--- config.mk ---
export PLATFORM = asap7
export DESIGN_NAME = fwd_hazard_ctrl
export DESIGN_NICKNAME = d
export VERILOG_FILES = /design/src/rtl/fwd_hazard_ctrl.sv
export SDC_FILE = /design/constraint.sdc
export NUM_CORES = 1
export LEC_CHECK = 0
export BUFFER_PORTS_ARGS = -buffer_cell BUFx2_ASAP7_75t_R
export CAP_MARGIN = 20
export CORE_ASPECT_RATIO = 0.5
export CORE_UTILIZATION = 40
export CORNER = WC
export CTS_CLUSTER_DIAMETER = 40
export DETAILED_ROUTE_END_ITERATION = 10
export HOLD_SLACK_MARGIN = 12.0
export PLACE_DENSITY = 0.66
export REMOVE_ABC_BUFFERS = 1
export SYNTH_ARGS = -nofsm -noshare
export SYNTH_HDL_FRONTEND = slang
export SYNTH_SLANG_ARGS = --single-unit
export TNS_END_PERCENT = 50
--- constraint.sdc ---
# times in ps, capacitances in fF
create_clock -name clk -period 940 [get_ports clk]
set_clock_uncertainty 5 [all_clocks]
set_input_delay 188 -clock clk [delete_from_list [all_inputs] [get_ports clk]]
set_output_delay 188 -clock clk [all_outputs]
set_load 2 [all_outputs]
--- src/rtl/fwd_hazard_ctrl.sv ---
// ---------------------------------------------------------------------------
// fwd_hazard_ctrl
//
// Pipeline control for the 3-stage core (IF | DE/EX | MEM/WB).
//   - Tracks the instruction currently sitting in MEM/WB.
//   - Produces the 2-bit forwarding selects for the DE-stage operand muxes.
//   - Produces stall/flush for the IF/DE register. This includes holding the
//     pipe while a MEM/WB data-memory access waits for dmem_ack. The access is
//     aborted after WAIT_MAX wait cycles.
//
// Parameters
//   WAIT_MAX    max WAIT cycles before a MEM/WB access is aborted (>= 1)
//   CNT_W       wait-counter width, 2**CNT_W > WAIT_MAX
//
// Ports
//   clk, rst            clock, synchronous active-high reset
//   de_valid            DE holds a live instruction
//   de_rs1/de_rs2       DE source register addresses
//   de_rs1_used/_used   DE instruction actually reads rs1/rs2
//   de_rd, de_reg_wr    DE destination register and write flag
//   de_wb_sel           DE writeback source (00 ALU, 01 load, 10 PC+4, 11 -> ALU)
//   de_mem_req          DE instruction is a load/store
//   de_br_taken         DE branch/jump resolved taken
//   dmem_ack            data memory completes the MEM/WB access this cycle
//   fwd_a_sel/fwd_b_sel operand mux selects (00 RF, 01 ALU, 10 load, 11 PC+4)
//   stall_if, stall_de  hold PC / hold IF/DE register
//   flush_de            load a bubble into IF/DE at the next edge
//   mw_valid, mw_rd     MEM/WB tracking outputs
//   mw_reg_wr           MEM/WB regfile write enable, dropped on abort
//   mem_err             one-cycle pulse when a MEM/WB access times out
// ---------------------------------------------------------------------------
module fwd_hazard_ctrl #(
    parameter int WAIT_MAX = 15,
    parameter int CNT_W    = 4
) (
    input  logic       clk,
    input  logic       rst,
    input  logic       de_valid,
    input  logic [4:0] de_rs1,
    input  logic [4:0] de_rs2,
    input  logic       de_rs1_used,
    input  logic       de_rs2_used,
    input  logic [4:0] de_rd,
    input  logic       de_reg_wr,
    input  logic [1:0] de_wb_sel,
    input  logic       de_mem_req,
    input  logic       de_br_taken,
    input  logic       dmem_ack,
    output logic [1:0] fwd_a_sel,
    output logic [1:0] fwd_b_sel,
    output logic       stall_if,
    output logic       stall_de,
    output logic       flush_de,
    output logic       mw_valid,
    output logic [4:0] mw_rd,
    output logic       mw_reg_wr,
    output logic       mem_err
);

    typedef enum logic [1:0] {
        ST_RUN   = 2'd0,
        ST_WAIT  = 2'd1,
        ST_ABORT = 2'd2
    } state_t;

    localparam logic [CNT_W-1:0] CNT_ONE  = CNT_W'(1);
    localparam logic [CNT_W-1:0] CNT_LAST = CNT_W'(WAIT_MAX);

    state_t           state;
    state_t           state_nxt;
    logic [CNT_W-1:0] cnt;
    logic [CNT_W-1:0] cnt_nxt;

    logic             mw_valid_q;
    logic [4:0]       mw_rd_q;
    logic             mw_reg_wr_q;
    logic [1:0]       mw_wb_sel_q;
    logic             mw_mem_req_q;

    logic             mw_pend;
    logic             stall;
    logic             aborting;
    logic             reg_wr_eff;

    // Maps a source operand onto the forwarding select. A hit needs a live,
    // writing MEM/WB instruction whose rd matches a non-x0 source that is
    // actually read. The select encodes the writeback source, and the
    // illegal wb_sel 11 is treated as the ALU result.
    function automatic logic [1:0] fwd_sel(
        input logic       used,
        input logic [4:0] rs,
        input logic       valid,
        input logic       wr,
        input logic [4:0] rd,
        input logic [1:0] wb
    );
        logic [1:0] sel;
        sel = 2'b00;
        if (used && (rs != 5'd0) && valid && wr && (rd == rs)) begin
            case (wb)
                2'b01:   sel = 2'b10;
                2'b10:   sel = 2'b11;
                default: sel = 2'b01;
            endcase
        end
        return sel;
    endfunction

    assign mw_pend    = mw_valid_q & mw_mem_req_q & ~dmem_ack;
    assign aborting   = (state == ST_ABORT);
    assign reg_wr_eff = mw_reg_wr_q & ~aborting;

    // Memory-wait controller. RUN enters WAIT when the MEM/WB access is not
    // acked. WAIT counts stalled cycles and gives up into ABORT once the
    // counter reaches WAIT_MAX. ABORT releases the pipe for exactly one
    // cycle, and the aborted instruction is dropped because that cycle does
    // not stall.
    always_comb begin
        state_nxt = state;
        cnt_nxt   = cnt;
        stall     = 1'b0;
        case (state)
            ST_RUN: begin
                if (mw_pend) begin
                    state_nxt = ST_WAIT;
                    cnt_nxt   = CNT_ONE;
                    stall     = 1'b1;
                end
            end
            ST_WAIT: begin
                if (dmem_ack) begin
                    state_nxt = ST_RUN;
                    cnt_nxt   = '0;
                end else begin
                    stall = 1'b1;
                    if (cnt == CNT_LAST) begin
                        state_nxt = ST_ABORT;
                    end else begin
                        cnt_nxt = cnt + CNT_ONE;
                    end
                end
            end
            ST_ABORT: begin
                state_nxt = ST_RUN;
                cnt_nxt   = '0;
            end
            default: begin
                state_nxt = ST_RUN;
                cnt_nxt   = '0;
            end
        endcase
    end

    // State and wait-counter registers.
    always_ff @(posedge clk) begin
        if (rst) begin
            state <= ST_RUN;
            cnt   <= '0;
        end else begin
            state <= state_nxt;
            cnt   <= cnt_nxt;
        end
    end

    // MEM/WB tracking registers. They advance with the pipe and freeze while
    // it is stalled. A taken branch advances too, because only the
    // instruction behind it in IF/DE is flushed.
    always_ff @(posedge clk) begin
        if (rst) begin
            mw_valid_q   <= 1'b0;
            mw_rd_q      <= 5'd0;
            mw_reg_wr_q  <= 1'b0;
            mw_wb_sel_q  <= 2'b00;
            mw_mem_req_q <= 1'b0;
        end else if (!stall) begin
            mw_valid_q   <= de_valid;
            mw_rd_q      <= de_rd;
            mw_reg_wr_q  <= de_reg_wr;
            mw_wb_sel_q  <= de_wb_sel;
            mw_mem_req_q <= de_mem_req;
        end
    end

    // Every output is forced low while reset is held. The registers may still
    // hold stale contents during the first reset cycle.
    assign stall_if  = stall & ~rst;
    assign stall_de  = stall & ~rst;
    assign flush_de  = de_valid & de_br_taken & ~stall & ~rst;
    assign mw_valid  = mw_valid_q & ~rst;
    assign mw_rd     = rst ? 5'd0 : mw_rd_q;
    assign mw_reg_wr = reg_wr_eff & ~rst;
    assign mem_err   = aborting & ~rst;

    assign fwd_a_sel = rst ? 2'b00 :
                       fwd_sel(de_rs1_used, de_rs1, mw_valid_q, reg_wr_eff, mw_rd_q, mw_wb_sel_q);
    assign fwd_b_sel = rst ? 2'b00 :
                       fwd_sel(de_rs2_used, de_rs2, mw_valid_q, reg_wr_eff, mw_rd_q, mw_wb_sel_q);

endmodule

Word-level counts from Yosys, hierarchy flattened --
Cells that the tools add are included.
Cells by class: add/sub/neg operators 1, multiply operators 0, divide/modulo/power cells 0, $lt $le $gt $ge 0, equality and inequality tests 10, shift operators 0, muxes and demuxes 17, bitwise logic cells 14, reduce and logical (&&, ||, !) cells 13
Operator list (count):
- two-way mux 2 bit | 7
- two-way mux 4 bit | 3
- bitwise AND 1 bit | 10
- == test 5 bit | 2
- nonzero test 5 bit | 2
- logical AND 1 bit | 8
- one-hot mux 2 bit (2 select lines) | 2
- one-hot mux 4 bit (2 select lines) | 1
- inequality test 3 bit, second input constant | 2
- two-way mux 5 bit | 1
- adder 4 x 1 -> 4 bit, second input constant | 1
- == test 2 x 1 -> 1 bit, second input constant | 2
- == test 2 bit, second input constant | 2
- == test 4 bit, second input constant | 1
- NOT 1 bit | 4
- AND reduction 2 bit | 2
- logical NOT 2 bit | 1
- two-way mux 1 bit | 2
- inequality test 2 bit, second input constant | 1
- one-hot mux 1 bit (2 select lines) | 1
Word-level totals: flip-flop bits (word level) 16, latch bits 0, RAM bits 0, bits in read-only memories 0, input bits 26, output and inout bits 15, memories kept 0

Logic depth before layout (Yosys ltp) --
Gate-level depths: netlist (run 1).
word-level depth 7, mapped depth 7, depth with buffers taken out 4

Worst setup path before layout (run 1) --
Ideal clock, no wire load.
kind input -> output, start input port rst, end output port mw_reg_wr, data arrival time 396.5 ps, data required time 747.0 ps, setup slack 350.5 ps, stages on the path 5, cell sequence BUFx2 -> INVx2 -> BUFx2 -> OA211x2 -> BUFx2
Between the ends: cells in the longest elaborated chain, start to end 2
RTL lines:
- start: declaration | line 37 | input logic rst,
- NOT 1 bit | line 191 | assign mw_reg_wr = reg_wr_eff & ~rst;
- bitwise AND 1 bit | line 191
- end: declaration | line 56 | output logic mw_reg_wr,
No other way between the ends.

Final worst setup path (run 1) --
start input port rst, end output port fwd_a_sel[0]
Between the ends: cells in the longest elaborated chain, start to end 1
RTL lines:
- two-way mux 2 bit | line 194 | assign fwd_a_sel = rst ? 2'b00 :
- end: declaration | line 49 | output logic [1:0] fwd_a_sel,
No other way between the ends.

==> results list, run 1 <==
* Area added between synthesis and finish: 17.7%
- The number of different library cells used by synthesis comes to 27.
- Hold violation count in the final report: 0
* Endpoint type of the worst setup path: output pin
- Kind of critical path: in2out
* RSZ-0062 raised after global routing: false
- Setup Total Neg Slack: 0 ps
- For this design, the CTS-stage hold fixing added 0 buffers.
- In the synthesized netlist the dominant register cell turns out to be DFFHQNx1.
- Clk pwr share: around 27%
- After clock tree synthesis, the setup repair step added 0 buffers.
- Die footprint: slightly below 70 um2
* Number of levels in the clock H-tree: 1
- Crit-path most repeated cell: BUFx2
* Leakage power: approximately 230 nW
- Via count: 1161
- Final Max Slew Viols: 0
- Count of buffering cells on the critical path with inverters included: 3
- Cells resized by post-CTS repair: 0
* Number of warnings issued by yosys: 1
- Synthesis inferred 16 register bits.
- Number of buffers created by CTS: 3
- For this run, the post-layout net count is 180.
- The tightest min-delay check is of the reg2reg type.
* DP Wirelength: 232 um
* Share of post-route cells with drive strength above 1: between 50% and 60%
* Root Buffer: BUFx2
- Data arrival time of the critical path: around 420 ps
- Netlist Area Pre-Place: about 16 um2
* Post-detailed-route wirelength per cell: around 1.5 um
- Dividing total power by cell area gives a power density of ~1800 nW/um2.
* Post-DRT Antenna Nets: 0
* Final-report setup violation count: 0
- Critical-path cell list: BUFx2 -> INVx2 -> OA211x2 -> AND2x2 -> BUFx2
* Sequential fraction of design power: about half
- The first global-routing pass estimated 470 um of wire.
- Pin placement for this block handled 41 I/O pins.
- The repair_antennas step left the layout with diodes totalling 0.
- Using the TritonRoute via totals, the vias-per-cell ratio works out to ~6.3.
- Routability-driven placement finished with a final weighted congestion of between 0.5 and 0.6.
* Number of buffers between clock root and the deepest sink: 2
- Initial cell density of the core: between 40% and 50%
* Number of max-capacitance violations reported: 0
* Combinational share of power: 21.4%
- The smallest clock period supported by the final layout is computed as about 620 ps.
- Fmax: roughly 1.6 GHz
- Entering global routing, the biggest net connects 19 pins.
- Status: completed
- Total power for the finished layout comes to approximately 0.034 mW.
* Stage delay of the slowest cell on the critical path: roughly 71 ps
- Height of the die: between 6 and 7 um
* Std cell rows: 16
- Dividing the synthesized area by the synthesized cell count gives roughly 0.12 um2.
- Filler cell count: about 220
- The kind of cell with the highest combined delay along the critical path is buffers and inverters.
* Wirelength, routed: 282 um
- In this run the worst path has a maximum fanout of 17.
* Slew at the pin closest to its max-slew limit: ~120 ps
- After clock tree synthesis, the clock-pin slew on the worst setup and hold paths is between 40 and 50 ps.
- Total global-route track usage: about 5.3%
* Number of cells produced by synthesis: 125
* Horizontal die dimension: roughly 11 um
- Overflow after GRT: 0
* Critical path launch point type: input pin
- Clock insertion delay at the later pin of the skew report: between 60 and 70 ps
* DRC violations left: 0
- STA puts the critical path data required time at approximately 750 ps.
- Internal power: approximately 0.025 mW
* Sequential element share of the synthesized area: 30.0%
- In the synthesized netlist the async set-or-reset flop fraction comes to 0%.
- The slowest stage of the critical path belongs to the cell OA211x2.
- In this run switching power makes up a little over a quarter of total power.
- Clk sinks: 16
* Via count of the first global-routing pass: between 1000 and 1500
* Core ar.: between 30 and 40 um2
- TritonRoute pass-1 iters: 4
- Starting DRC count in detailed routing: 25
- The final critical path takes up between 60% and 70% of the cycle.
- Across the VDD grid, the largest voltage drop is 0.450 mV.
- In this run the power spent charging and discharging nets is 0.00888 mW.
* TritonCTS clock tree: done
- Port-buffer cells: 40
* Max transition margin: 63.1%
## metrics by stage
step           instances  worst slack, ps  util, %  area, um2  hold slack (ps)
6_report             185              325     48.5       18.3             95.8
5_1_grt              185              314     48.5       18.3              103
4_1_cts              185              323     48.5       18.3             96.5
3_5_place_dp         181              323     47.6       18.0             96.8
3_3_place_gp         181              324     47.6       18.0             94.8
2_1_floorplan        109              387        -       14.1             92.2
## worst reg2reg max path, stage delays in order (launching register included)
cell and delay, ps:
DFFHQNx1 122, OA21x2 53, NOR3x2 63, OR2x2 55, OA211x2 38
## synthesized netlist by cell type, drive strengths merged (5+ instances only)
| cell type | number | area [um2] |
|---|---|---|
| OA211 | 13 | 1.52 |
| NAND2 | 10 | 0.875 |
| AO21 | 6 | 0.525 |
| AND3 | 8 | 0.700 |
| NOR2 | 6 | 0.525 |
| AND2 | 7 | 0.612 |
| DFFHQN | 16 | 4.67 |
| INV | 9 | 0.437 |
| BUF | 16 | 1.43 |
| XOR2 | 7 | 1.12 |
| OR4 | 5 | 0.510 |
## worst paths after layout
kind | slack [ps] | depth (start not counted) | from | to
min reg2reg | 96 | 2 | cnt[1]$_SDFFE_PP0P_ | cnt[1]$_SDFFE_PP0P_
min | 96 | 2 | cnt[1]$_SDFFE_PP0P_ | cnt[1]$_SDFFE_PP0P_
max | 325 | 5 | rst | fwd_a_sel[0]
max reg2reg | 588 | 4 | state[0]$_SDFFE_PP0P_ | mw_wb_sel_q[1]$_SDFFE_PP0N_
## cell type report
cell class | count | area (um2) | share of cell area (%)
clock buffers | 4 | 0.335 | 1.83
inverters | 9 | 0.437 | 2.39
multi-input cells | 84 | 9.04 | 49.3
flip-flops and latches | 16 | 4.67 | 25.5
well taps | 32 | 0.933 | 5.09
repair buffers | 40 | 2.92 | 15.9
## layer usage
| layer | vias up | wire length (um) | global-route usage [%] |
|---|---|---|---|
| M6 | 0 | 0 | 0 |
| M3 | 63 | 129 | 10.2 |
| M5 | 0 | 24 | 3.07 |
| M2 | 586 | 105 | 10.6 |
| M4 | 31 | 23 | 2.03 |
| M1 | 481 | - | - |
| M7 | - | 0 | 0 |
## kinds of logic after synthesis
kind of cell,Yosys count,share of synthesized area [%]
and+or+nand+nor,51,31.9
AOI/OAI and AO/OA,26,18.9
buffers and inverters,25,12.0
DFF,16,30.0
xor gates and xnor gates,7,7.21
## flip-flops by register name, summed over array words and instances, names as in the netlist
register      cells
mw_rd_q           5
mw_valid_q        1
mw_reg_wr_q       1
mw_mem_req_q      1
mw_wb_sel_q       2
state             2
cnt               4
## cells in the final DEF, fill, tap and decap left out, drive strengths merged
cell and count:
BUF 44, DFFHQN 16, OA211 13, NAND2 10, INV 9, AND3 8
XOR2 7, AND2 7, AO21 6, NOR2 6, OR4 5, AND4 4
OR2 4, OR3 3, OA21 2, OAI21 2, NOR3 2, AND5 1
OA22 1, AOI22 1, NAND3 1, AOI211 1
## power groups by stage
stage | sequential (mW) | clock, mW | combinational [mW]
after floorplan | 0.0180 | 0 | 0.00457
after global placement | 0.0181 | 0 | 0.00722
after detailed placement | 0.0181 | 0 | 0.00726
after CTS | 0.0175 | 0.00922 | 0.00728
after global routing | 0.0176 | 0.00966 | 0.00757
final | 0.0175 | 0.00909 | 0.00725
Note: power is estimated with default switching activity, not from simulation.
==> run 2: changes to the inputs <==
ABC_AREA = 1   (was unset)
PLACE_DENSITY = 0.65   (was 0.66)
clock period = 620 ps   (was 940 ps; I/O delays follow)
==> run 2 against run 1 <==
Compared with the run above: final cell count grew 16%; critical path type is now reg2out; highest routed layer unchanged; global-route usage grew 0.15 points; flip-flop and latch count is the same; critical path depth is the same; non-clock buffer count grew 2; largest cell class unchanged; largest power group unchanged.
==> results list, run 2 <==
* Filler cell count: 214 (-0.93%)
- The remaining max-slew budget at the tightest pin was 50.2% (-13 points).
* TritonRoute pass-1 iters: 2 (-2)
- Combinational share of power: 25.6% (+4.2 points)
- Number of max-capacitance violations reported: 0 (unchanged)
- Die footprint: 75.2 um2 (+8.3%)
* Via count of the first global-routing pass: 1278 (+7.9%)
* Post-Synthesis Mean Instance Area: 0.120 um2 (-3.5%)
- In the post-synthesis netlist, the cell with the most instances is NOR2x1.
- Height of the die: 6.65 um (+3.7%)
- For this run, the top clock speed supported by timing is between 1.5 and 2 GHz.
* Gpl congestion: 0.540 (+7.6%)
* Final Max Slew Viols: 0 (unchanged)
- The DRC violation count after routing is 0 (unchanged).
- The insertion delay to the later sink of the worst-skew pair is 66 ps (about the same).
* Slew at the pin closest to its max-slew limit: 159 ps (+41.3 ps)
- Area added between synthesis and finish: 21.5%
- Cell family with most CP delay: simple AND/OR/NAND/NOR gates
- Post-synth top cells: NOR2x1, INVx1, DFFHQNx1
- Most frequently used flop master after synthesis: DFFHQNx1
* Worst Hold Margin: 84.4 ps (-11.5 ps)
- Synth unique cells: 26 (-3.7%)
- Leading cell type in the layout, fill and taps excluded: BUFx2
- Number of antenna repair diodes: 0 (unchanged)
* Via count: 1226 (+5.6%)
- The net switching fraction of the power came to 29.2% (+2.9 points).
- Port-buffer cells: 40 (unchanged)
- The cell count after synthesis came to 144 (+15%).
* Number of flip-flops under the largest register name: 5 (unchanged)
- Internal power: 0.0383 mW (+55%)
* Avg Vias per Cell: 5.70 (-9.1%)
* Number of levels in the clock H-tree: 1 (unchanged)
- The post-CTS repair timing setup buffer count is 0 (unchanged).
- The peak fanout along the critical path came to 11 (-6).
* Number of buffers created by CTS: 3 (unchanged)
* Largest register by flop count: mw_rd_q
- The routed length per instance was 1.40 um (-7.9%).
* Root Buffer: BUFx2
- The overall track demand over capacity in global routing is 5.41% (+0.15 points).
- Clock-pin transition on the worst setup and hold timing paths: 47 ps (+5 ps)
- The worst path buffer plus inverter count was 1 (-2).
- Fraction of registers with async set/reset: 0% (unchanged)
* Stage delay of the slowest cell on the critical path: 119 ps (+47 ps)
* Cell type with the highest aggregate area in the netlist: DFFHQNx1
- The width of the chip came to 11.3 um (+4.4%).
- In the final layout, the registers with the most flip-flops are mw_rd_q: 5 flops, cnt: 4 flops.
* Share of the clock period used by the worst path after layout: about nine tenths
* Global-route wire length before repair: 521 um (+11%)
- Critical path launch point type: flip-flop
* Minimum clock period after layout: 562 ps
- The proportion of synthesized chip area in sequential cells is 27.0% (-3.0 points).
* Synth top area cells: DFFHQNx1, NOR2x1, NAND2x1, AOI21x1, OA21x2
- The signal on the critical path passes through NOR2x1 -> OAI21x1 -> AND2x4 -> AND3x4 -> BUFx2.
- The count of synthesis-stage warnings from yosys came to 1 (unchanged).
* Post-DRT Antenna Nets: 0 (unchanged)
* Overflow after GRT: 0 (unchanged)
- Netlist Area Pre-Place: 17.3 um2 (+11%)
- Setup repair after global routing left no endpoint under its margin.
- Kind of critical path: reg2out
- Pin count of the biggest net entering global routing: 12 (-7)
- Initial cell density of the core: 43.4% (+2.2 points)
- The number of nets in the finished design is 210 (+17%).
- In the layout the commonest cells are BUFx2, NOR2x1, INVx1.
- Hold violation count in the final report: 0 (unchanged)
- Slowest CP cell: DFFHQNx1
- The final-layout setup total negative slack came to 0 ps (unchanged).
- The number of endpoints failing setup at the final stage was 0 (unchanged).
* Endpoint type of the worst setup path: output pin
- Clk pwr share: 25.7% (-1.2 points)
- Starting DRC count in detailed routing: 21 (-16%)
- The hold buffer count at cts came to 0 (unchanged).
* Cells resized by post-CTS repair: 0 (unchanged)
- Std cell rows: 16 (unchanged)
- The required time of the critical path was 491 ps (-256 ps).
- The worst path arrival time came to 433 ps (+10 ps).
- The total wirelength of the detailed-routed design came to 302 um (+7.1%).
- The static leakage power was 245 nW (+8.1%).
- The I/O pin count came to 41 (unchanged).
- TritonCTS clock tree: done
- Number of buffers between clock root and the deepest sink: 2 (unchanged)
- The net switching power was 0.0159 mW (+79%).
- Power density over the cells: 2590 nW/um2 (+40%)
- The number of sinks driven by the clock tree came to 16 (unchanged).
* Share of post-route cells with drive strength above 1: 43.2% (-9.8 points)
* DP Wirelength: 267 um (+15%)
- The number of register bits inferred by synthesis is 16 (unchanged).
- Synth top area share: 27.0% (-3.0 points)
* Core ar.: 39.9 um2 (+5.6%)
- IR drop worst, VDD: 0.774 mV (+72%)
* Status: completed
- The min-delay analysis places its worst path in the category in2reg.
* Sequential fraction of design power: 48.7% (-3.0 points)
run 2: changes by cell type after synthesis, sizes merged, moves of 5 or more:
cell / change
NOR2: +23
OA211: -13
INV: +10
AOI21: +9
BUF: -9
OA21: +8
AND3: -6
XNOR2: +6
NAND2: +5
XOR2: -5
run 2: area by class of cell:
| cell class | instances | area (um2) | area share [%] |
|---|---|---|---|
| clock buffer | 4 | 0.335 | 1.60 |
| inverter | 19 | 0.860 | 4.09 |
| multi-input combinational | 102 | 11.2 | 53.1 |
| sequential | 16 | 4.67 | 22.2 |
| tap | 32 | 0.933 | 4.44 |
| timing repair buffer | 42 | 3.06 | 14.6 |
run 2: path summary, 6_finish.rpt:
path                       startpoint                  endpoint  slack [ps]  cells past startpoint
min                               rst       cnt[2]$_SDFFE_PP0P_          84                      2
max           mw_valid_q$_SDFFE_PP0N_                  flush_de          58                      5
max reg2reg   mw_valid_q$_SDFFE_PP0N_   mw_rd_q[3]$_SDFFE_PP0N_         198                      5
min reg2reg  mw_reg_wr_q$_SDFFE_PP0N_  mw_reg_wr_q$_SDFFE_PP0N_          99                      2
run 2: logic make-up after synthesis:
kind of cell	count (synthesis)	share of synthesized area [%]
xor+xnor	8	7.41
buf+inv	26	8.51
compound gates	30	19.6
simple gates	64	37.5
flops	16	27.0
run 2: power by group through the flow:
stage | Clock (mW) | Sequential, mW | Combinational [mW]
2_1_floorplan | 0 | 0.0272 | 0.00958
3_3_place_gp | 0 | 0.0274 | 0.0140
3_5_place_dp | 0 | 0.0274 | 0.0141
4_1_cts | 0.0141 | 0.0265 | 0.0141
5_1_grt | 0.0147 | 0.0266 | 0.0147
6_report | 0.0140 | 0.0265 | 0.0139
run 2: layer usage:
| layer | vias to the layer above | wire length [um] | part of all wire [%] | GRT usage [%] |
|---|---|---|---|---|
| M7 | - | 0 | 0 | 0 |
| M6 | 0 | 0 | 0 | 0 |
| M5 | 0 | 20 | 6.6 | 1.86 |
| M4 | 27 | 26 | 8.6 | 2.49 |
| M3 | 58 | 126 | 42 | 9.96 |
| M2 | 611 | 129 | 43 | 12.2 |
| M1 | 530 | - | - | - |
run 2: metrics by stage:
stage | cell area (um2) | utilization, % | total power, mW | std cells | setup slack (ps)
after CTS | 21.0 | 52.7 | 0.0547 | 215 | 54.4
final | 21.0 | 52.7 | 0.0544 | 215 | 58.4
after global placement | 20.7 | 51.9 | 0.0415 | 211 | 117
after global routing | 21.0 | 52.7 | 0.0559 | 215 | 40.5
after floorplan | 16.7 | - | 0.0368 | 137 | 136
after detailed placement | 20.7 | 51.9 | 0.0415 | 211 | 112
==> run 3: changes to the inputs <==
CORE_UTILIZATION = 45   (was 40)
PLACE_DENSITY = 0.72   (was 0.65)
==> run 3 against run 2 <==
Compared with the run above: global-route usage up 0.21 points; largest power group unchanged; utilization rose by 6.5 points; combinational power about the same; critical path type unchanged; die area fell by 8.5%; critical endpoint unchanged; count of clock-buffer cells in the layout decreased by 1; maximum frequency up 0.30%.
==> results list, run 3 (synthesized netlist as in run 2, its figures left out) <==
* Critical-path cell list: NOR2x1 -> OAI21x1 -> AND2x4 -> AND3x4 -> BUFx2
- The count of input and output buffers was 40 (unchanged).
* TritonCTS clock tree: done
* Horizontal die dimension: 10.8 um (-4.7%)
* Number of antenna repair diodes: 0 (unchanged)
- The post-layout minimum cycle time is 560 ps (-1.69 ps).
- The post-CTS repair timing setup buffer count is 0 (unchanged).
- Overflow after GRT: 0 (unchanged)
- The overall track demand over capacity in global routing was 5.63% (+0.21 points).
- The setup path with the least slack is of type reg2out.
* Max transition margin: 49.7% (-0.50 points)
* Slew at the pin closest to its max-slew limit: 161 ps (+1.60 ps)
- Root Buffer: BUFx2
- The required time of the critical path is 491 ps (about the same).
- Largest register by flop count: mw_rd_q
- The peak fanout along the critical path is 11 (unchanged).
- The number of rows in the core area was 15 (-1).
* Core ar.: 35.2 um2 (-12%)
- The final clock period utilization by the worst path was 90.3% (-0.27 points).
* Largest registers: mw_rd_q: 5 flops, cnt: 4 flops
- The die boundary height came to 6.39 um (-4.0%).
- The top achievable clock speed was 1.79 GHz (+0.30%).
- The static leakage power is 243 nW (-0.77%).
* Avg Vias per Cell: 5.92 (+3.7%)
- Number of max-capacitance violations reported: 0 (unchanged)
- The I/O pin count was 41 (unchanged).
- Starting DRC count in detailed routing: 12 (-43%)
- Share of post-route cells with drive strength above 1: 42.9% (-0.31 points)
* IR drop worst, VDD: 0.851 mV (+9.9%)
- Most frequent cells in the layout: BUFx2, NOR2x1, INVx1
- Setup Total Neg Slack: 0 ps (unchanged)
- The power per unit of standard cell area was 2470 nW/um2 (-4.7%).
- Leading cell type in the layout, fill and taps excluded: BUFx2
- Initial cell density of the core: 49.1% (+5.8 points)
* Via count of the first global-routing pass: 1213 (-5.1%)
* Worst min-delay path category: reg2reg
- Global-route wire length before repair: 497 um (-4.6%)
* Number of buffers inserted for hold repair after clock tree synthesis: 0 (unchanged)
* Final Max Slew Viols: 0 (unchanged)
- Final-report setup violation count: 0 (unchanged)
- Pin count of the biggest net entering global routing: 12 (unchanged)
- The post-cts resize count is 0 (unchanged).
- The number of nets in the finished design came to 210 (unchanged).
- Stage delay of the slowest cell on the critical path: 117 ps (-2 ps)
* DRC violations left: 0 (unchanged)
- Die footprint: 68.8 um2 (-8.5%)
- Via count: 1254 (+2.3%)
- Gpl congestion: 0.514 (-4.7%)
* Final Util: 59.2% (+6.5 points)
* RSZ-0062 raised after global routing: false
- DP Wirelength: 267 um (unchanged)
- The residual antenna-violating net count after detailed routing is 0 (unchanged).
- Endpoint type of the worst setup path: output pin
- The worst setup path is launched from a flip-flop.
* Hold violation count in the final report: 0 (unchanged)
* Number of buffers between clock root and the deepest sink: 2 (unchanged)
* TritonRoute pass-1 iters: 2 (unchanged)
- Area added between synthesis and finish: 20.5%
- The worst path arrival time is 431 ps (-2 ps).
* Wirelength, routed: 302 um (unchanged)
- The count of H-tree levels built during CTS was 1 (unchanged).
- Clk sinks: 16 (unchanged)
- The routed length per instance is 1.42 um (+1.4%).
* Worst Hold Margin: 98.3 ps (+14.0 ps)
- The TritonCTS buffer count is 3 (unchanged).
* Slowest CP cell: DFFHQNx1
* Clock-pin transition on the worst setup and hold timing paths: 41 ps (-5 ps)
- The number of flip-flops under the largest register name was 5 (unchanged).
* Status: completed
* Clock insertion delay at the later pin of the skew report: 63 ps (-2 ps)
run 3: cell type report:
class	count	area (um2)
Multi-Input combinational cell	102	11.2
Inverter	19	0.860
Fill cell	212	14.4
Sequential cell	16	4.67
Tap cell	30	0.875
Timing Repair Buffer	42	3.06
Clock buffer	3	0.219
run 3: through the flow:
step	cell area (um2)	setup WS [ps]	total power [mW]	cells
global placement	20.6	124	0.0414	209
CTS	20.8	57.0	0.0516	212
floorplan	16.7	136	0.0368	137
detailed placement	20.6	121	0.0415	209
finish	20.8	60.1	0.0514	212
global route	20.8	44.3	0.0531	212
run 3: final timing paths:
check	end	slack, ps	cells past startpoint	startpoint
setup / recovery	flush_de	60	5	mw_valid_q$_SDFFE_PP0N_
hold reg to reg	state[1]$_SDFFE_PP0P_	98	1	state[1]$_SDFFE_PP0P_
hold / removal	state[1]$_SDFFE_PP0P_	98	1	state[1]$_SDFFE_PP0P_
setup reg to reg	mw_rd_q[2]$_SDFFE_PP0N_	195	5	mw_valid_q$_SDFFE_PP0N_
run 3: metal layers:
| metal | part of all wire (%) | routed length, um | track usage (%) |
|---|---|---|---|
| M4 | 7.6 | 23 | 2.53 |
| M2 | 41 | 125 | 12.3 |
| M5 | 6.6 | 20 | 2.45 |
| M7 | 0 | 0 | 0 |
| M3 | 44 | 132 | 10.4 |
| M6 | 0 | 0 | 0 |
run 3: critical path: cells and delay by family, from the launching register on:
kind / cells / cell delay [ps]
AOI/OAI and AO/OA: 1 / 85
buffers and inverters: 1 / 32
and+or+nand+nor: 3 / 133
DFF: 1 / 117
run 3: report_power, final:
group	switching, mW	internal, mW	total (mW)
combinational	0.00661	0.00721	0.0140
sequential	0.00149	0.0249	0.0265
clock	0.00702	0.00391	0.0109
total	0.0151	0.0360	0.0514
